The PDK used here is ASAP7 with modified .lib files: the timing, capacitance and power values were changed, while the .lef, .gds and wire RC files are unchanged. All results below are for the modified .lib, and differ from what the original PDK gives.

**src/rtl/mips_bus_arbiter.sv**
```systemverilog
// Two-master arbiter in front of one Avalon-style memory slave.
// Ports: clk, reset (async, active-high); m0_*/m1_* master sides
//   (address, read, write, writedata, byteenable in; waitrequest,
//   readdata out); slave side address/read/write/writedata/byteenable
//   out, waitrequest/readdata in.
module mips_bus_arbiter #(
   parameter int ADDR_W     = 32,
   parameter int DATA_W     = 32,
   parameter int MAX_CONSEC = 4,
   localparam int BE_W      = DATA_W / 8
) (
   input  logic              clk,
   input  logic              reset,
   input  logic [ADDR_W-1:0] m0_address,
   input  logic              m0_read,
   input  logic              m0_write,
   input  logic [DATA_W-1:0] m0_writedata,
   input  logic [BE_W-1:0]   m0_byteenable,
   output logic              m0_waitrequest,
   output logic [DATA_W-1:0] m0_readdata,
   input  logic [ADDR_W-1:0] m1_address,
   input  logic              m1_read,
   input  logic              m1_write,
   input  logic [DATA_W-1:0] m1_writedata,
   input  logic [BE_W-1:0]   m1_byteenable,
   output logic              m1_waitrequest,
   output logic [DATA_W-1:0] m1_readdata,
   output logic [ADDR_W-1:0] address,
   output logic              read,
   output logic              write,
   output logic [DATA_W-1:0] writedata,
   output logic [BE_W-1:0]   byteenable,
   input  logic              waitrequest,
   input  logic [DATA_W-1:0] readdata
);

   localparam int CW = $clog2(MAX_CONSEC + 1);

   typedef enum logic [1:0] {
      S_IDLE,
      S_GNT0,
      S_GNT1
   } state_t;

   state_t        state_q, state_d;
   logic          last_q, last_d;
   logic [CW-1:0] consec_q, consec_d;

   logic   req0, req1;
   logic   gnt1;
   logic   own_req, oth_req;
   logic   at_limit;
   state_t oth_st;

   assign req0     = m0_read | m0_write;
   assign req1     = m1_read | m1_write;
   assign gnt1     = (state_q == S_GNT1);
   assign own_req  = gnt1 ? req1 : req0;
   assign oth_req  = gnt1 ? req0 : req1;
   assign oth_st   = gnt1 ? S_GNT0 : S_GNT1;
   assign at_limit = (int'(consec_q) + 1 >= MAX_CONSEC);

   always_comb begin
      state_d  = state_q;
      last_d   = last_q;
      consec_d = consec_q;
      case (state_q)
         S_IDLE: begin
            // On a tie the master that did not own the bus last wins.
            if (req0 && (!req1 || last_q)) state_d = S_GNT0;
            else if (req1)                  state_d = S_GNT1;
         end
         S_GNT0, S_GNT1: begin
            if (own_req && !waitrequest) begin
               last_d = gnt1;
               if (oth_req && at_limit) begin
                  state_d  = oth_st;
                  consec_d = '0;
               end else if (consec_q != CW'(MAX_CONSEC)) begin
                  // Saturate so a long solo run cannot wrap the count
                  // and extend the lock once the other side shows up.
                  consec_d = consec_q + 1'b1;
               end
            end else if (!own_req) begin
               state_d  = S_IDLE;
               last_d   = gnt1;
               consec_d = '0;
            end
         end
         default: begin
            state_d  = S_IDLE;
            consec_d = '0;
         end
      endcase
   end

   always_ff @(posedge clk or posedge reset) begin
      if (reset) begin
         state_q  <= S_IDLE;
         last_q   <= 1'b1;
         consec_q <= '0;
      end else begin
         state_q  <= state_d;
         last_q   <= last_d;
         consec_q <= consec_d;
      end
   end

   always_comb begin
      address    = '0;
      read       = 1'b0;
      write      = 1'b0;
      writedata  = '0;
      byteenable = '0;
      case (state_q)
         S_GNT0: begin
            address    = m0_address;
            read       = m0_read;
            write      = m0_write;
            writedata  = m0_writedata;
            byteenable = m0_byteenable;
         end
         S_GNT1: begin
            address    = m1_address;
            read       = m1_read;
            write      = m1_write;
            writedata  = m1_writedata;
            byteenable = m1_byteenable;
         end
         default: ;
      endcase
   end

   assign m0_waitrequest = (state_q != S_GNT0) | waitrequest;
   assign m1_waitrequest = (state_q != S_GNT1) | waitrequest;
   assign m0_readdata    = readdata;
   assign m1_readdata    = readdata;

endmodule

```
**config.mk**
```make
export PLATFORM = asap7
export DESIGN_NAME = mips_bus_arbiter
export DESIGN_NICKNAME = d
export VERILOG_FILES = /design/src/rtl/mips_bus_arbiter.sv
export SDC_FILE = /design/constraint.sdc
export NUM_CORES = 1
export LEC_CHECK = 0
export BUFFER_PORTS_ARGS = -buffer_cell BUFx2_ASAP7_75t_R
export CAP_MARGIN = 40
export CORE_MARGIN = 2.5
export CORE_UTILIZATION = 32
export CORNER = TC
export CTS_BUF_LIST = BUFx8_ASAP7_75t_R
export DETAILED_ROUTE_END_ITERATION = 6
export PLACE_DENSITY = 0.95
export SLEW_MARGIN = 30
export SYNTH_ARGS = -nofsm -noshare
export SYNTH_HDL_FRONTEND = slang
export SYNTH_SLANG_ARGS = --single-unit
export TC_NLDM_LIB_FILES = /design/modified/asap7sc7p5t_AO_RVT_TT_nldm_211120.lib /design/modified/asap7sc7p5t_INVBUF_RVT_TT_nldm_220122.lib /design/modified/asap7sc7p5t_OA_RVT_TT_nldm_211120.lib /design/modified/asap7sc7p5t_SIMPLE_RVT_TT_nldm_211120.lib /design/modified/asap7sc7p5t_SEQ_RVT_TT_nldm_220123.lib
```
**constraint.sdc**
```tcl
# times in ps, capacitances in fF
create_clock -name clk -period 300 [get_ports clk]
set_clock_uncertainty 5 [all_clocks]
set_input_delay 15 -clock clk [delete_from_list [all_inputs] [get_ports clk]]
set_output_delay 15 -clock clk [all_outputs]
set_load 1 [all_outputs]
```
**asap7_excerpts/config.mk**
```make
# Excerpt of asap7/config.mk
# The design's config.mk overrides what is set with ?=.
export DONT_USE_CELLS          = *x1p*_ASAP7* *xp*_ASAP7*
export DONT_USE_CELLS          += SDF* ICG*
export IO_PLACER_H             ?= M4
export IO_PLACER_V             ?= M5
export MIN_ROUTING_LAYER       ?= M2
export MIN_CLK_ROUTING_LAYER   ?= M4
export MAX_ROUTING_LAYER       ?= M7
```
**asap7_excerpts/tech.lef**
```lef
# Excerpt of asap7/lef/asap7_tech_1x_201209.lef
LAYER M2
  TYPE ROUTING ;
  DIRECTION HORIZONTAL ;
  WIDTH 0.018 ;
  PITCH 0.045 0.036 ;
END M2
LAYER M3
  TYPE ROUTING ;
  DIRECTION VERTICAL ;
  PITCH 0.036 ;
  WIDTH 0.018 ;
END M3
LAYER M4
  TYPE ROUTING ;
  DIRECTION HORIZONTAL ;
  PITCH 0.048 ;
  WIDTH 0.024 ;
END M4
LAYER M5
  TYPE ROUTING ;
  DIRECTION VERTICAL ;
  PITCH 0.048 ;
  WIDTH 0.024 ;
END M5
LAYER M6
  TYPE ROUTING ;
  DIRECTION HORIZONTAL ;
  PITCH 0.064 ;
  WIDTH 0.032 ;
END M6
LAYER M7
  TYPE ROUTING ;
  DIRECTION VERTICAL ;
  PITCH 0.064 ;
  WIDTH 0.032 ;
  TYPE ROUTING ;
  DIRECTION VERTICAL ;
END M7
# Excerpt of asap7/lef/asap7sc7p5t_28_R_1x_220121a.lef
SITE asap7sc7p5t
  CLASS CORE ;
  SIZE 0.054 BY 0.270 ;
END asap7sc7p5t
```
**asap7_excerpts/setRC.tcl**
```tcl
# Excerpt of asap7/setRC.tcl
# Resistance in kohm and capacitance in fF, per um of wire. Final timing uses extracted values instead.
set_layer_rc -layer M2 -resistance 4.62311E-02 -capacitance 1.84542E-01
set_layer_rc -layer M3 -resistance 3.63251E-02 -capacitance 1.53955E-01
set_layer_rc -layer M4 -resistance 2.03083E-02 -capacitance 1.89434E-01
set_layer_rc -layer M5 -resistance 1.93005E-02 -capacitance 1.71593E-01
set_layer_rc -layer M6 -resistance 1.18619E-02 -capacitance 1.76146E-01
set_layer_rc -layer M7 -resistance 1.25311E-02 -capacitance 1.47030E-01
set_wire_rc -signal -resistance 3.23151E-02 -capacitance 1.73323E-01
set_wire_rc -clock -resistance 5.13971E-02 -capacitance 1.44549E-01
```
**asap7_excerpts/modified/cells.lib**
```liberty
/* modified .lib: these are not the original PDK's values */
/* Excerpt of the modified library that the flow read. Cells: for some kinds of gate, the type with
   the most total area after synthesis (run 1). It also covers part of the worst setup path after
   synthesis (run 1). Delay tables are given for some arcs of that path, cut to the rows and columns
   near its slews and loads. Further tables are examples, with their first few index points only.
   All files have the units and conditions of the first. Everything else is left out. */
/* /design/modified/asap7sc7p5t_AO_RVT_TT_nldm_211120.lib (modified) */
library (asap7sc7p5t_AO_RVT_TT_nldm_211120) {
  delay_model : table_lookup;
  capacitive_load_unit (1,ff);
  leakage_power_unit : "1pW";
  time_unit : "1ps";
  voltage_unit : "1V";
  input_threshold_pct_fall : 50;
  input_threshold_pct_rise : 50;
  nom_voltage : 0.7;
  output_threshold_pct_fall : 50;
  output_threshold_pct_rise : 50;
  slew_lower_threshold_pct_fall : 10;
  slew_lower_threshold_pct_rise : 10;
  slew_upper_threshold_pct_fall : 90;
  slew_upper_threshold_pct_rise : 90;
  lu_table_template (delay_template_7x7_x1) {
    variable_1 : input_net_transition;
    variable_2 : total_output_net_capacitance;
  }
  power_lut_template (power_template_7x7_x1) {
    variable_1 : input_transition_time;
    variable_2 : total_output_net_capacitance;
  }
  cell (AO21x1_ASAP7_75t_R) {
    area : 0.08748;
    pin (Y) {
      direction : output;
      function : "(A1 * A2) + (B)";
      timing () {
        related_pin : "A2";
        timing_sense : positive_unate;
        timing_type : combinational;
        cell_rise (delay_template_7x7_x1) {
          index_1 ("20, 40, 80");
          index_2 ("0.72, 1.44");
          values ( \
            "22.9209, 26.4662", \
            "27.2528, 30.8916", \
            "33.2507, 36.9422" \
          );
        }
      }
    }
    pin (A1) {
      direction : input;
      capacitance : 0.733953;
    }
    pin (A2) {
      direction : input;
      capacitance : 0.752426;
    }
    pin (B) {
      direction : input;
      capacitance : 0.753373;
    }
  }
  cell (AO21x2_ASAP7_75t_R) {
    area : 0.10206;
    pin (Y) {
      direction : output;
      function : "(A1 * A2) + (B)";
      timing () {
        related_pin : "A2";
        timing_sense : positive_unate;
        timing_type : combinational;
        cell_rise (delay_template_7x7_x1) {
          index_1 ("10, 20");
          index_2 ("1.44, 2.88");
          values ( \
            "23.6011, 27.5535", \
            "26.8648, 30.8766" \
          );
        }
      }
    }
    pin (A1) {
      direction : input;
      capacitance : 0.734367;
    }
    pin (A2) {
      direction : input;
      capacitance : 0.754776;
    }
    pin (B) {
      direction : input;
      capacitance : 0.755629;
    }
  }
  cell (AO22x1_ASAP7_75t_R) {
    area : 0.13122;
    leakage_power () {
      value : 100.901;
    }
    pin (Y) {
      direction : output;
      function : "(A1 * A2) + (B1 * B2)";
      internal_power () {
        related_pin : "B2";
        when : "(!A1 * !A2 * B1)";
        rise_power (power_template_7x7_x1) {
          index_1 ("5, 10, 20");
          index_2 ("0.72, 1.44");
          values ( \
            "0.0778117, 0.0810007", \
            "0.07569, 0.0785535", \
            "0.072104, 0.0739888" \
          );
        }
      }
    }
    pin (A1) {
      direction : input;
      capacitance : 0.492738;
    }
    pin (A2) {
      direction : input;
      capacitance : 0.53932;
    }
    pin (B1) {
      direction : input;
      capacitance : 0.52395;
    }
    pin (B2) {
      direction : input;
      capacitance : 0.558943;
    }
  }
  cell (AOI21x1_ASAP7_75t_R) {
    area : 0.11664;
    pin (Y) {
      direction : output;
      function : "(!A1 * !B) + (!A2 * !B)";
      timing () {
        related_pin : "A2";
        timing_sense : negative_unate;
        timing_type : combinational;
        cell_rise (delay_template_7x7_x1) {
          index_1 ("10, 20, 40, 80");
          index_2 ("5.76, 11.52, 23.04");
          values ( \
            "33.7814, 57.8417, 105.889", \
            "36.7143, 60.7712, 108.847", \
            "42.4665, 66.5406, 114.816", \
            "52.8805, 78.2002, 126.511" \
          );
        }
      }
    }
    pin (A1) {
      direction : input;
      capacitance : 1.46853;
    }
    pin (A2) {
      direction : input;
      capacitance : 1.27154;
    }
    pin (B) {
      direction : input;
      capacitance : 1.49737;
    }
  }
}
/* /design/modified/asap7sc7p5t_INVBUF_RVT_TT_nldm_220122.lib (modified) */
library (asap7sc7p5t_INVBUF_RVT_TT_nldm_211120) {
  lu_table_template (delay_template_7x7_x1) {
    variable_1 : input_net_transition;
    variable_2 : total_output_net_capacitance;
  }
  power_lut_template (power_template_7x7_x1) {
    variable_1 : input_transition_time;
    variable_2 : total_output_net_capacitance;
  }
  cell (BUFx2_ASAP7_75t_R) {
    area : 0.0729;
    leakage_power () {
      value : 150.069;
    }
    pin (Y) {
      direction : output;
      function : "A";
      timing () {
        related_pin : "A";
        timing_sense : positive_unate;
        timing_type : combinational;
        cell_rise (delay_template_7x7_x1) {
          index_1 ("5, 10");
          index_2 ("1.44, 2.88, 5.76");
          values ( \
            "11.826, 14.1413, 18.3136", \
            "13.0674, 15.3341, 19.5828" \
          );
        }
      }
      internal_power () {
        related_pin : "A";
        rise_power (power_template_7x7_x1) {
          index_1 ("5, 10");
          index_2 ("1.44, 2.88, 5.76");
          values ( \
            "0.147724, 0.154788, 0.161168", \
            "0.144626, 0.151104, 0.158328" \
          );
        }
      }
    }
    pin (A) {
      direction : input;
      capacitance : 0.641135;
    }
  }
  cell (INVx1_ASAP7_75t_R) {
    area : 0.04374;
    leakage_power () {
      value : 39.3923;
    }
    pin (Y) {
      direction : output;
      function : "!A";
    }
    pin (A) {
      direction : input;
      capacitance : 0.675722;
    }
  }
  cell (INVx2_ASAP7_75t_R) {
    area : 0.05832;
    pin (Y) {
      direction : output;
      function : "!A";
      timing () {
        related_pin : "A";
        timing_sense : negative_unate;
        timing_type : combinational;
        cell_fall (delay_template_7x7_x1) {
          index_1 ("10, 20, 40");
          index_2 ("1.44, 2.88, 5.76");
          values ( \
            "7.67522, 10.3313, 15.2347", \
            "10.0748, 13.6263, 19.012", \
            "13.2298, 18.1384, 25.4431" \
          );
        }
      }
    }
    pin (A) {
      direction : input;
      capacitance : 1.30016;
    }
  }
}
/* /design/modified/asap7sc7p5t_OA_RVT_TT_nldm_211120.lib (modified) */
library (asap7sc7p5t_OA_RVT_TT_nldm_211120) {
  lu_table_template (delay_template_7x7_x1) {
    variable_1 : input_net_transition;
    variable_2 : total_output_net_capacitance;
  }
  cell (OAI21x1_ASAP7_75t_R) {
    area : 0.11664;
    leakage_power () {
      value : 128.878;
    }
    pin (Y) {
      direction : output;
      function : "(!A1 * !A2) + (!B)";
      timing () {
        related_pin : "A1";
        timing_sense : negative_unate;
        timing_type : combinational;
        cell_rise (delay_template_7x7_x1) {
          index_1 ("5, 10, 20");
          index_2 ("0.72, 1.44");
          values ( \
            "6.19896, 7.90884", \
            "7.10916, 8.8362", \
            "8.99712, 10.8138" \
          );
        }
      }
    }
    pin (A1) {
      direction : input;
      capacitance : 1.26814;
    }
    pin (A2) {
      direction : input;
      capacitance : 1.08585;
    }
    pin (B) {
      direction : input;
      capacitance : 1.42579;
    }
  }
}
/* /design/modified/asap7sc7p5t_SIMPLE_RVT_TT_nldm_211120.lib (modified) */
library (asap7sc7p5t_SIMPLE_RVT_TT_nldm_211120) {
  lu_table_template (delay_template_7x7_x1) {
    variable_1 : input_net_transition;
    variable_2 : total_output_net_capacitance;
  }
  cell (AND4x1_ASAP7_75t_R) {
    area : 0.10206;
    leakage_power () {
      value : 70.9384;
    }
    pin (Y) {
      direction : output;
      function : "(A * B * C * D)";
      timing () {
        related_pin : "A";
        timing_sense : positive_unate;
        timing_type : combinational;
        cell_rise (delay_template_7x7_x1) {
          index_1 ("5, 10, 20");
          index_2 ("0.72, 1.44, 2.88");
          values ( \
            "20.6046, 23.832, 29.2933", \
            "21.4878, 24.7427, 30.1638", \
            "23.5322, 26.7561, 32.1989" \
          );
        }
      }
    }
    pin (A) {
      direction : input;
      capacitance : 0.737329;
    }
    pin (B) {
      direction : input;
      capacitance : 0.685126;
    }
    pin (C) {
      direction : input;
      capacitance : 0.681137;
    }
    pin (D) {
      direction : input;
      capacitance : 0.704046;
    }
  }
  cell (NAND2x1_ASAP7_75t_R) {
    area : 0.08748;
    leakage_power () {
      value : 106.746;
    }
    pin (Y) {
      direction : output;
      function : "(!A) + (!B)";
      timing () {
        related_pin : "A";
        timing_sense : negative_unate;
        timing_type : combinational;
        cell_rise (delay_template_7x7_x1) {
          index_1 ("5, 10, 20");
          index_2 ("0.72, 1.44, 2.88");
          values ( \
            "10.2733, 13.2079, 18.9316", \
            "11.9716, 15.0025, 20.707", \
            "15.5932, 18.567, 24.3422" \
          );
        }
      }
    }
    pin (A) {
      direction : input;
      capacitance : 1.24763;
    }
    pin (B) {
      direction : input;
      capacitance : 1.24782;
    }
  }
  cell (NOR3x1_ASAP7_75t_R) {
    area : 0.16038;
    leakage_power () {
      value : 98.3703;
    }
    pin (Y) {
      direction : output;
      function : "(!A * !B * !C)";
      timing () {
        related_pin : "A";
        timing_sense : negative_unate;
        timing_type : combinational;
        cell_rise (delay_template_7x7_x1) {
          index_1 ("5, 10");
          index_2 ("0.72, 1.44");
          values ( \
            "9.98805, 13.2447", \
            "11.456, 14.803" \
          );
        }
      }
    }
    pin (A) {
      direction : input;
      capacitance : 1.329;
    }
    pin (B) {
      direction : input;
      capacitance : 1.29099;
    }
    pin (C) {
      direction : input;
      capacitance : 1.24755;
    }
  }
  cell (OR3x1_ASAP7_75t_R) {
    area : 0.08748;
    leakage_power () {
      value : 130.398;
    }
    pin (Y) {
      direction : output;
      function : "(A) + (B) + (C)";
    }
    pin (A) {
      direction : input;
      capacitance : 0.668405;
    }
    pin (B) {
      direction : input;
      capacitance : 0.62496;
    }
    pin (C) {
      direction : input;
      capacitance : 0.625283;
    }
  }
  cell (OR4x1_ASAP7_75t_R) {
    area : 0.10206;
    pin (Y) {
      direction : output;
      function : "(A) + (B) + (C) + (D)";
      timing () {
        related_pin : "C";
        timing_sense : positive_unate;
        timing_type : combinational;
        cell_fall (delay_template_7x7_x1) {
          index_1 ("5, 10, 20");
          index_2 ("1.44, 2.88, 5.76");
          values ( \
            "36.4337, 42.4543, 52.4953", \
            "37.3944, 43.4066, 53.4482", \
            "39.2479, 45.2438, 55.295" \
          );
        }
      }
    }
    pin (A) {
      direction : input;
      capacitance : 0.673678;
    }
    pin (B) {
      direction : input;
      capacitance : 0.623596;
    }
    pin (C) {
      direction : input;
      capacitance : 0.618988;
    }
    pin (D) {
      direction : input;
      capacitance : 0.640972;
    }
  }
  cell (TIEHIx1_ASAP7_75t_R) {
    area : 0.04374;
    leakage_power () {
      value : 1.04343;
    }
    pin (H) {
      direction : output;
      function : "1";
    }
  }
}
/* /design/modified/asap7sc7p5t_SEQ_RVT_TT_nldm_220123.lib (modified) */
library (asap7sc7p5t_SEQ_RVT_TT_nldm_220123) {
  lu_table_template (delay_template_7x7) {
    variable_1 : input_net_transition;
    variable_2 : total_output_net_capacitance;
  }
  power_lut_template (passive_power_template_7x1) {
    variable_1 : input_transition_time;
  }
  cell (DFFASRHQNx1_ASAP7_75t_R) {
    area : 0.37908;
    leakage_power () {
      value : 239.501;
    }
    pin (QN) {
      direction : output;
      function : "IQN";
      timing () {
        related_pin : "CLK";
        timing_sense : non_unate;
        timing_type : rising_edge;
        cell_rise (delay_template_7x7) {
          index_1 ("5, 10");
          index_2 ("0.72, 1.44, 2.88");
          values ( \
            "37.9516, 41.7897, 48.1012", \
            "39.2279, 43.0647, 49.3805" \
          );
        }
      }
    }
    pin (CLK) {
      direction : input;
      capacitance : 0.583253;
      internal_power () {
        when : "(!D * !RESETN * !SETN * !QN)";
        rise_power (passive_power_template_7x1) {
          index_1 ("5, 10, 20");
          values ( \
            "0.221622, 0.21921, 0.215159" \
          );
        }
      }
    }
    pin (D) {
      direction : input;
      capacitance : 0.707716;
    }
    pin (RESETN) {
      direction : input;
      capacitance : 0.932135;
    }
    pin (SETN) {
      direction : input;
      capacitance : 1.36011;
    }
    ff (IQN,IQNN) {
      clear : "!SETN";
      clocked_on : "CLK";
      next_state : "!D";
      preset : "!RESETN";
    }
  }
}
```
# results with the modified .lib
After elaboration in Yosys (flattened, before gate mapping)
Cells that the tools add are included.
Widths: inputs -> output; s select.

word-level totals
  register bits = 6
  input bits = 175
  output and inout port bits = 136
  logic and storage cells = 53

operators by class
  add/sub/neg operators = 2
  magnitude comparators = 1
  equal/unequal tests = 10
  bitwise logic cells = 5
  muxes and demuxes = 21
  reductions and logical operators = 11

operators with widths
  operator             number
  $pmux 32 s2          2
  $mux 2               6
  $mux 3               4
  $ne 3x3->1 const B   4
  $pmux 4 s2           1
  $pmux 3 s2           1
  $reduce_and 3->1     2
  $add 3x1->4 const B  1
  $ge 4x3->1 const B   1
  $mux 1               4
  $ne 2x1->1 const B   2
  $ne 4x4->1 const B   1
  $or 1x1->1           4
  $pmux 1 s2           2
  $pmux 2 s2           1
  $add 3x1->3 const B  1
  $logic_and 1x1->1    3
  $eq 2x1->1 const B   1
  $eq 2x2->1 const B   1
  $logic_not 1->1      2
  $logic_not 2->1      1
  $ne 2x2->1 const B   1
  $reduce_and 2->1     1
  $reduce_or 2->1      1
  2 further kinds      2

Depth between registers and ports, before layout
Gate-level depths: netlist (run 1).

  depth in word-level cells = 6
  mapped depth = 6
  mapped depth without buffers = 5

Worst setup path after synthesis (run 1)
OpenSTA, ideal clock, no wires.

  kind = flip-flop to flip-flop
  start = reg state_q[0]
  end = reg consec_q[1]
  required time = 280.9 ps
  data arrival time = 196.9 ps
  slack = 84.0 ps
  buffers on the path = 0
  library setup time = 14.1 ps
  stages on the path, launching flop included = 6
  cells stage by stage = DFFASRHQNx1 -> INVx2 -> OR4x1 -> AOI21x1 -> AO21x1 -> AO21x2

between the ends
  longest elaborated chain between the ends = 6
  elaborated cells between the ends (all ways) = 15
  those cells by class = eq/ne (4); mux (5); bitwise (1); reduce/logical (5)

ends and longest elaborated chain
  element                 line    text
  from (decl)             45      state_t state_q, state_d;
  from (signal assigned)  103     state_q <= state_d;
  $eq 2x2->1              57, 67
  $mux 1                  59      assign oth_req = gnt1 ? req0 : req1;
  $logic_and 1x1->1       76      if (oth_req && at_limit) begin
  $mux 3                  76
  $mux 3                  74      if (own_req && !waitrequest) begin
  $pmux 3 s2              67      case (state_q)
  to (signal assigned)    105     consec_q <= consec_d;
  to (decl)               47      logic [CW-1:0] consec_q, consec_d;

Parallel ways exist; a longest one is shown, timed or not.
A chain may end at the register's enable or synchronous reset.

Worst setup path in the final report (run 1)
  start = reg state_q[1]
  end = out address[5]

between the ends
  longest elaborated chain between the ends = 2
  elaborated cells between the ends (all ways) = 3
  those cells by class = eq/ne (2); mux (1)

ends and longest elaborated chain
  element                                   line  text
  $eq 2x2->1 or $eq 2x1->1 (tied branches)  115   case (state_q)
  $pmux 32 s2 *                             115
  to (decl)                                 28    output logic [ADDR_W-1:0] address,

Mark *: on every way between the ends. The rest lies on a longest branch, timed or not.

The excerpt's cells in the synthesized netlist (run 1)
cells by type
  library cell                   number  area of all instances (µm²)
  AO22x1                         70      9.185
  BUFx2                          80      5.832
  DFFASRHQNx1                    6       2.274
  AO21x1                         6       0.525
  OAI21x1                        4       0.467
  OR3x1                          4       0.350
  AND4x1                         3       0.306
  NAND2x1                        3       0.262
  AOI21x1                        2       0.233
  INVx1                          5       0.219
  OR4x1                          2       0.204
  NOR3x1                         1       0.160
  AO21x2                         1       0.102
  INVx2                          1       0.058
  TIEHIx1                        1       0.044
  types not in the excerpt (12)  17      1.822
  all cells                      206     22.045

Cell delays on the worst setup path before layout (run 1)
OpenSTA, ideal clock, no wires.

start of the path
  kind = flip-flop to flip-flop
  clock arrival at the launching flip-flop = 0.0 ps

arcs
  library cell  timing arc  edges         slew at the input (ps)  load capacitance (fF)  arc delay (ps)  arrival at the output (ps)
  DFFASRHQNx1   CLK to QN   rise to rise  0.0                     2.55                   45.4            45.4
  INVx2         A to Y      rise to fall  26.9                    2.56                   14.3            59.7
  OR4x1         C to Y      fall to fall  15.4                    2.70                   43.6            103.3
  AOI21x1       A2 to Y     fall to rise  25.0                    6.13                   39.7            143.0
  AO21x1        A2 to Y     rise to rise  64.6                    0.75                   31.1            174.1
  AO21x2        A2 to Y     rise to rise  13.7                    0.71                   22.8            196.9

at the end point
  data arrival time = 196.9 ps
  required time = 280.9 ps
  slack = 84.0 ps

# results with the modified .lib
==> out/metrics.csv, run 1 <==
metric;value;unit
Total GRT Usage;0.0864;
HPWL Detailed;1240;µm
Layout area overhead;57.9;%
I/O Buffers;214;
Worst-Skew Late Latency;28;ps
Worst EP required;280;ps
Hold Vio Cnt, Final;0;
minimum clock period;263;ps
hold_ws;0.249;ps
H-tree level count;1;
CTS Buffer Depth;2;
dpl cells;409;
Seq cells post-synth;6;
Starting Density;0.329;
Reg clk slew, reported paths;7;ps
fin cells;412;
Tcrit/Tclk final;0.876;
total global routing overflow;0;
DIE HEIGHT;13.3;µm
leak pwr;29.0;nW
Reg2Reg Setup Slack;51;ps
core area;66.9;µm²
RSZ-0062 raised after global routing;false;
Max rail drop VDD;2.72;mV
largest net degree at the start of global routing;38;
Post-Synthesis Cell Area;22.0;µm²
I/O pin total;311;
First-pass DRT Iterations;4;
Hold WC Path Type;input pin to async pin;
PwrDens;15100;nW/µm²
status;complete, no violations;
via count;2882;
Nets;529;
FILL cells;356;
die width;13.3;µm
Rows;30;
Seq/Total Area, Yosys;0.103;
setup TNS;0;ps
Inserted Clock Buffers;3;
die area;177;µm²
Yosys cell types;27;
routability cong.;0.548;
Post-CTS Hold Fix Bufs;0;
CP endpoint kind;primary output;
Synth Warn #;1;
fraction of registers with async set/reset;1.00;
CTS tree;built;
Fmax;3800;MHz
setup bufs post-CTS;0;
Slew @ Worst Pin;112;ps
Avg Cell Area, Syn;0.107;µm²
number of remaining DRC errors;0;
CTS root buf;BUFx8;
initial DRC count;98;
Max-Cap Viols;0;
share of cells above drive strength 1;0.665;
wire length per cell;3.34;µm
count of mapped cells out of synthesis;206;
max_slew headroom;0.651;
via density per instance;7.00;
DRT antenna net count;0;
Pins Over Slew Limit;0;
final WL;1380;µm
CP max FO;28;
first-pass GRT wire length;1850;µm
number of global-route vias before repair;2586;
TritonCTS sink count;6;
CP arrival;243;ps
WS Path Type;flip-flop to primary output;
Primary FF master, synth;DFFASRHQNx1;
final setup fails;0;
# diodes;0;
type of origin of the critical path;flip-flop;
Resized cells post-CTS;0;
-- cell families (layout without fill, tap and decap cells) --
kind of cell | Yosys count | count (layout) | synth area share
AOI/OAI and AO/OA | 88 | 88 | 0.507
buffers and inverters | 88 | 229 | 0.286
DFF | 6 | 6 | 0.103
other | 1 | 6 | 0.00198
and+or+nand+nor | 23 | 23 | 0.102
-- critical path, stage by stage, from the launching register on --
cell,delay (ps)
DFFASRHQNx1,68
INVx4,22
AND2x2,37
BUFx6f,23
AO22x1,36
BUFx2,16
-- final timing paths --
| check | from | endpoint | cells after the start |
|---|---|---|---|
| setup / recovery | state_q[1] | address[5] | 5 |
| hold / removal | reset | consec_q[0] | 2 |
| min in group clk | waitrequest | last_q | 3 |
| max in group asynchronous | reset | last_q | 2 |
| hold reg to reg | last_q | last_q | 1 |
| setup reg to reg | state_q[1] | consec_q[1] | 5 |
-- per-layer routing --
metal | vias to the layer above | track usage | wire length [µm]
M7 | - | 0 | 0
M6 | 0 | 0.00613 | 9
M5 | 36 | 0.0690 | 214
M4 | 207 | 0.0810 | 272
M3 | 312 | 0.149 | 523
M2 | 1329 | 0.131 | 357
M1 | 998 | - | -
-- placed cells by master (no fill, tap or decap), types with 2 or more instances in the layout --
master and count:
INVx1 5, NAND2x1 3, BUFx8 3, OAI21x1 4, AND2x2 2, BUFx6f 3, OA211x2 2, BUFx3 2
AO21x1 6, BUFx2 214, OR4x1 2, AND4x1 3, OR3x1 4, AOI21x1 2, AND3x1 3, TIEHIx1 6
DFFASRHQNx1 6, AO22x1 70, OR2x2 2
-- area by class of cell --
cell class	count	area (µm²)	share of cell area
Multi-Input combinational cell	111	13.4	0.385
Timing Repair Buffer	219	16.2	0.466
Tie cell	6	0.262	0.00754
Tap cell	60	1.75	0.0503
Inverter	7	0.365	0.0105
Sequential cell	6	2.27	0.0654
Clock buffer	3	0.525	0.0151
-- metrics by stage --
stage | total power, mW | utilization | setup slack, ps | cell area, µm²
final | 0.524 | 0.520 | 37.1 | 34.8
after global routing | 0.549 | 0.520 | 30.1 | 34.8
after CTS | 0.528 | 0.520 | 41.3 | 34.8
after detailed placement | 0.487 | 0.512 | 53.8 | 34.3
after global placement | 0.477 | 0.512 | 64.9 | 34.3
after floorplan | 0.310 | - | 84.0 | 22.3
-- Yosys cell counts (2+ instances only) --
master,n,area (µm²)
AND2x2,2,0.175
INVx1,5,0.219
AND4x1,3,0.306
BUFx2,80,5.83
DFFASRHQNx1,6,2.27
OA211x2,2,0.233
AOI21x1,2,0.233
OR3x1,4,0.350
OAI21x1,4,0.467
OR2x2,2,0.175
NAND2x1,3,0.262
OR4x1,2,0.204
AND3x1,3,0.262
AO21x1,6,0.525
AO22x1,70,9.19
-- where the power goes --
part	leakage (nW)	internal [mW]	total [mW]	switching [mW]
logic	27.4	0.192	0.437	0.245
clock network	0.788	0.0287	0.0402	0.0115
registers	0.798	0.0304	0.0476	0.0171
total	29.0	0.251	0.524	0.274
-- state kept, by name (all words and copies together) (netlist names) --
register	flops
consec_q	3
state_q	2
last_q	1
Note: power is estimated with default switching activity, not from simulation.
==> run 2: changes to the inputs <==
--- a/config.mk
+++ b/config.mk
@@ -7,8 +7,10 @@
 export LEC_CHECK = 0
 export BUFFER_PORTS_ARGS = -buffer_cell BUFx2_ASAP7_75t_R
 export CAP_MARGIN = 40
+export CELL_PAD_IN_SITES_DETAIL_PLACEMENT = 0
+export CELL_PAD_IN_SITES_GLOBAL_PLACEMENT = 1
 export CORE_MARGIN = 2.5
-export CORE_UTILIZATION = 32
+export CORE_UTILIZATION = 19
 export CORNER = TC
 export CTS_BUF_LIST = BUFx8_ASAP7_75t_R
 export DETAILED_ROUTE_END_ITERATION = 6
# results with the modified .lib
==> out/metrics.csv, run 2 (synthesis results as in run 1) <==
metric;value;unit;change
Slew @ Worst Pin;73.3;ps;was 112 ps
routability cong.;0.516;;was 0.548
Layout area overhead;59.2;%;was 57.9%
biggest regs;consec_q: 3 flops, state_q: 2 flops, last_q: 1 flops;;unchanged
I/O Buffers;214;;unchanged
CP max FO;52;;was 28
Pins Over Slew Limit;0;;unchanged
die width;15.8;µm;was 13.3 µm
Starting Density;0.196;;was 0.329
WS Path Type;flip-flop to primary output;;unchanged
Total GRT Usage;0.0557;;was 0.0864
via count;2728;;was 2882
FILL cells;532;;was 356
slowest cell delay on critical path;66;ps;was 68 ps
fin util;0.312;;was 0.520
TritonCTS sink count;6;;unchanged
max_slew headroom;0.771;;was 0.651
Inserted Clock Buffers;3;;unchanged
HPWL Detailed;1130;µm;was 1240 µm
CTS tree;built;;unchanged
first-pass GRT wire length;1710;µm;was 1850 µm
largest net degree at the start of global routing;53;;was 38
final WL;1250;µm;was 1380 µm
pre-CTS setup slack;56.4;ps;was 53.8 ps
Rows;39;;was 30
DIE HEIGHT;15.8;µm;was 13.3 µm
CTS Buffer Depth;2;;unchanged
leak pwr;28.5;nW;was 29.0 nW
Reg2Reg Setup Slack;58;ps;was 51 ps
most frequent cells in the layout;214 x BUFx2, 70 x AO22x1, 6 x AO21x1, 6 x DFFASRHQNx1, 6 x TIEHIx1;;unchanged
Top reg by flops;consec_q;;unchanged
hold_ws;0.344;ps;was 0.249 ps
Nets;527;;was 529
RR Startpoint;state_q[1];;unchanged
DRT antenna net count;0;;unchanged
RSZ-0062 raised after global routing;false;;unchanged
leading cell type in the layout, fill and taps excluded;BUFx2;;unchanged
Tcrit/Tclk final;0.941;;was 0.876
H-tree level count;1;;unchanged
Worst-Skew Late Latency;29;ps;was 28 ps
I/O pin total;311;;unchanged
First-pass DRT Iterations;2;;was 4
Worst EP required;280;ps;about the same
initial DRC count;107;;was 98
Hold WC Path Type;input pin to async pin;;unchanged
setup bufs post-CTS;0;;unchanged
share of cells above drive strength 1;0.663;;was 0.665
R2R cell count;5;;unchanged
final instance area;35.1;µm²;was 34.8 µm²
# diodes;0;;unchanged
PwrDens;14400;nW/µm²;was 15100 nW/µm²
die area;249;µm²;was 177 µm²
Resized cells post-CTS;0;;unchanged
wire length per cell;2.92;µm;was 3.34 µm
CP arrival;262;ps;was 243 ps
crit path buf inv count;3;;unchanged
CP endpoint kind;primary output;;unchanged
core area;113;µm²;was 66.9 µm²
Tot Pwr;0.505;mW;was 0.524 mW
cell family with most CP delay;flip-flops;;unchanged
via density per instance;6.37;;was 7.00
total global routing overflow;0;;unchanged
status;complete, no violations;;unchanged
Post-CTS Hold Fix Bufs;0;;unchanged
fin cells;428;;was 412
Max rail drop VDD;5.34;mV;was 2.72 mV
Hold Vio Cnt, Final;0;;unchanged
minimum clock period;282;ps;was 263 ps
slowest CP cell;DFFASRHQNx1;;unchanged
setup TNS;0;ps;unchanged
Fmax;3540;MHz;was 3800 MHz
CP Cell Sequence;INVx4 > AND2x2 > BUFx6f > AO22x1 > BUFx2;;unchanged
worst setup margin;17.6;ps;was 37.1 ps
number of flip-flops under the largest register name;3;;unchanged
R2R Path End;consec_q[1];;unchanged
Post-DP Area;34.6;µm²;was 34.3 µm²
type of origin of the critical path;flip-flop;;unchanged
final setup fails;0;;unchanged
CTS root buf;BUFx8;;unchanged
Max-Cap Viols;0;;unchanged
number of remaining DRC errors;0;;unchanged
number of global-route vias before repair;2736;;was 2586
dpl cells;425;;was 409
Reg clk slew, reported paths;7;ps;about the same
[run 2: final cells by class]
cell class                 instances  area [µm²]  area share
clock buffer                       3       0.525      0.0150
inverter                           7       0.365      0.0104
timing repair buffer             217        16.0       0.455
sequential                         6        2.27      0.0648
tap                               78        2.27      0.0648
multi-input combinational        111        13.4       0.382
tie                                6       0.262     0.00748
[run 2: per-layer routing]
metal | vias to the layer above | global-route usage | wire length, µm
M1 | 994 | - | -
M2 | 1228 | 0.0850 | 312
M3 | 276 | 0.0861 | 431
M4 | 203 | 0.0466 | 238
M5 | 27 | 0.0632 | 258
M6 | 0 | 0.00367 | 7
M7 | - | 0 | 0
[run 2: worst max path at each step]
stage                from     endpoint  slack [ps]  cells past startpoint
2_1_floorplan  state_q[0]  consec_q[1]          84                      5
5_1_grt        state_q[1]  address[11]          11                      5
6_report       state_q[1]  address[11]          18                      5
4_1_cts        state_q[1]  address[11]          26                      5
3_3_place_gp   state_q[1]  address[11]          58                      5
3_5_place_dp   state_q[1]  address[11]          56                      5
[run 2: report_power, final]
part	switching (mW)	internal, mW	leakage (nW)	total (mW)
registers	0.0161	0.0304	0.798	0.0465
logic	0.233	0.186	26.9	0.419
clock network	0.0113	0.0287	0.788	0.0400
total	0.260	0.245	28.5	0.505
==> run 3: changes to the inputs <==
--- a/config.mk
+++ b/config.mk
@@ -10,11 +10,11 @@
 export CELL_PAD_IN_SITES_DETAIL_PLACEMENT = 0
 export CELL_PAD_IN_SITES_GLOBAL_PLACEMENT = 1
 export CORE_MARGIN = 2.5
-export CORE_UTILIZATION = 19
+export CORE_UTILIZATION = 17
 export CORNER = TC
 export CTS_BUF_LIST = BUFx8_ASAP7_75t_R
 export DETAILED_ROUTE_END_ITERATION = 6
-export PLACE_DENSITY = 0.95
+export PLACE_DENSITY = 0.92
 export SLEW_MARGIN = 30
 export SYNTH_ARGS = -nofsm -noshare
 export SYNTH_HDL_FRONTEND = slang
==> constraint.sdc (replaced) <==
# times in ps, capacitances in fF
create_clock -name clk -period 275 [get_ports clk]
set_clock_uncertainty 5 [all_clocks]
set_input_delay 13.75 -clock clk [delete_from_list [all_inputs] [get_ports clk]]
set_output_delay 13.75 -clock clk [all_outputs]
set_load 1 [all_outputs]
# results with the modified .lib
==> out/metrics.csv, run 3 (synthesis results as in run 1) <==
metric;value;unit;change
via count;2782;;was 2728
DRT antenna net count;0;;unchanged
CP endpoint kind;primary output;;unchanged
most frequent cells in the layout;215 x BUFx2, 64 x AO22x1;;was 214 x BUFx2, 70 x AO22x1, 6 x AO21x1, 6 x DFFASRHQNx1, 6 x TIEHIx1
setup TNS;-233;ps;was 0 ps
M2 wire length;339;µm;was 312 µm
Worst-Skew Late Latency;28;ps;was 29 ps
CP arrival;268;ps;was 262 ps
total global routing overflow;0;;unchanged
via density per instance;6.42;;was 6.37
final WL;1240;µm;was 1250 µm
TritonCTS sink count;6;;unchanged
Starting Density;0.176;;was 0.196
Max-Cap Viols;0;;unchanged
area of the multi-input gates;13.5;µm²;was 13.4 µm²
I/O Buffers;214;;unchanged
H-tree level count;1;;unchanged
final instance area;35.4;µm²;was 35.1 µm²
number of remaining DRC errors;0;;unchanged
share of cells above drive strength 1;0.681;;was 0.663
WL M3;425;µm;was 431 µm
initial DRC count;96;;was 107
Max rail drop VDD;2.59;mV;was 5.34 mV
RR Startpoint;state_q[1];;unchanged
Fmax;3480;MHz;
DR WL M4;251;µm;was 238 µm
CP max FO;71;;was 52
slowest CP cell;DFFASRHQNx1;;unchanged
wire length per cell;2.86;µm;was 2.92 µm
leak pwr;28.9;nW;was 28.5 nW
I/O pin total;311;;unchanged
hold_ws;9.93;ps;was 0.344 ps
number of global-route vias before repair;2583;;was 2736
PwrDens;15900;nW/µm²;was 14400 nW/µm²
max_slew headroom;0.578;;was 0.771
Hold Vio Cnt, Final;0;;unchanged
FILL cells;532;;unchanged
type of origin of the critical path;flip-flop;;unchanged
Pins Over Slew Limit;0;;unchanged
CP Cell Sequence;INVx4 > AND2x2 > BUFx6f > AO22x2 > BUFx2;;was INVx4 > AND2x2 > BUFx6f > AO22x1 > BUFx2
die area;269;µm²;was 249 µm²
Post-DP Area;34.7;µm²;was 34.6 µm²
violated checks;setup timing;;
HPWL Detailed;1110;µm;was 1130 µm
Rows;41;;was 39
status;complete, but fails checks;;was complete, no violations
final setup fails;32;;was 0
Total GRT Usage;0.0505;;was 0.0557
core area;126;µm²;was 113 µm²
Hold WC Path Type;input pin to async pin;;unchanged
leading cell type in the layout, fill and taps excluded;BUFx2;;unchanged
slowest cell delay on critical path;68;ps;was 66 ps
Layout area overhead;60.4;%;was 59.2%
Inserted Clock Buffers;3;;unchanged
largest net degree at the start of global routing;72;;was 53
worst setup margin;-12.2;ps;was 17.6 ps
routability cong.;0.594;;was 0.516
WS Path Type;flip-flop to primary output;;unchanged
RSZ-0062 raised after global routing;false;;unchanged
Slew @ Worst Pin;135;ps;was 73.3 ps
biggest regs;consec_q: 3 flops, state_q: 2 flops, last_q: 1 flops;;unchanged
CTS tree;built;;unchanged
Nets;528;;was 527
Tot Pwr;0.561;mW;was 0.505 mW
origin of the worst setup path;state_q[1];;unchanged
CTS Buffer Depth;2;;unchanged
Top reg by flops;consec_q;;unchanged
die width;16.4;µm;was 15.8 µm
Tcrit/Tclk final;1.04;;
# diodes;0;;unchanged
sequential cell area;2.27;µm²;unchanged
DIE HEIGHT;16.4;µm;was 15.8 µm
number of flip-flops under the largest register name;3;;unchanged
Worst EP required;256;ps;was 280 ps
First-pass DRT Iterations;3;;was 2
fin cells;433;;was 428
CTS root buf;BUFx8;;unchanged
setup bufs post-CTS;0;;unchanged
first-pass GRT wire length;1680;µm;was 1710 µm
dpl cells;429;;was 425
minimum clock period;287;ps;
Reg clk slew, reported paths;7;ps;about the same
## run 3: cell count changes in the layout (fill, tap and decap cells not counted)
cell    change
BUFx2       +1
AO22x1      -6
AO22x2      +6
## run 3: where the power goes
group	switching (mW)	internal, mW
clock network	0.0127	0.0314
logic	0.259	0.207
registers	0.0182	0.0332
## run 3: stage by stage
| stage | worst slack [ps] | utilization |
|---|---|---|
| after global routing | 6.25 | 0.282 |
| after detailed placement | 34.3 | 0.276 |
| after floorplan | 59.0 | - |
| after global placement | 38.3 | 0.276 |
| after CTS | 21.7 | 0.281 |
| final | -12.2 | 0.282 |
## run 3: timing repair
action / in CTS / in global routing
gates resized for setup: 0 / 6
setup endpoints to repair: 0 / 45
hold buffers: 1 / 0
endpoints found under the hold margin: 5 / 0
## run 3: critical path, delay by kind of cell (launching register included)
kind | cells | cell delay [ps]
AND/OR/NAND/NOR | 1 | 21
AO/OA/AOI/OAI | 1 | 58
buffers and inverters | 3 | 51
flip-flops | 1 | 68
## run 3: cell type report
cell class / count / share of cell area
clock buffer: 3 / 0.0148
inverter: 7 / 0.0103
multi-input combinational: 111 / 0.382
sequential: 6 / 0.0643
tap: 82 / 0.0676
tie: 6 / 0.00742
timing repair buffer: 218 / 0.454
## run 3: metal layers
metal,vias up,share of wire,GRT usage
M4,198,0.20,0.0444
M7,-,0,0
M1,996,-,-
M5,17,0.18,0.0462
M3,297,0.34,0.0794
M2,1274,0.27,0.0847
M6,0,0.0024,0.00158
## run 3: final timing paths
check / to / slack (ps) / cells past startpoint
setup / recovery: address[24] / -12 / 5
hold / removal: consec_q[1] / 10 / 3
setup reg to reg: consec_q[1] / 31 / 5
hold reg to reg: last_q / 48 / 1
max in group asynchronous: last_q / 225 / 3
min in group clk: last_q / 20 / 3
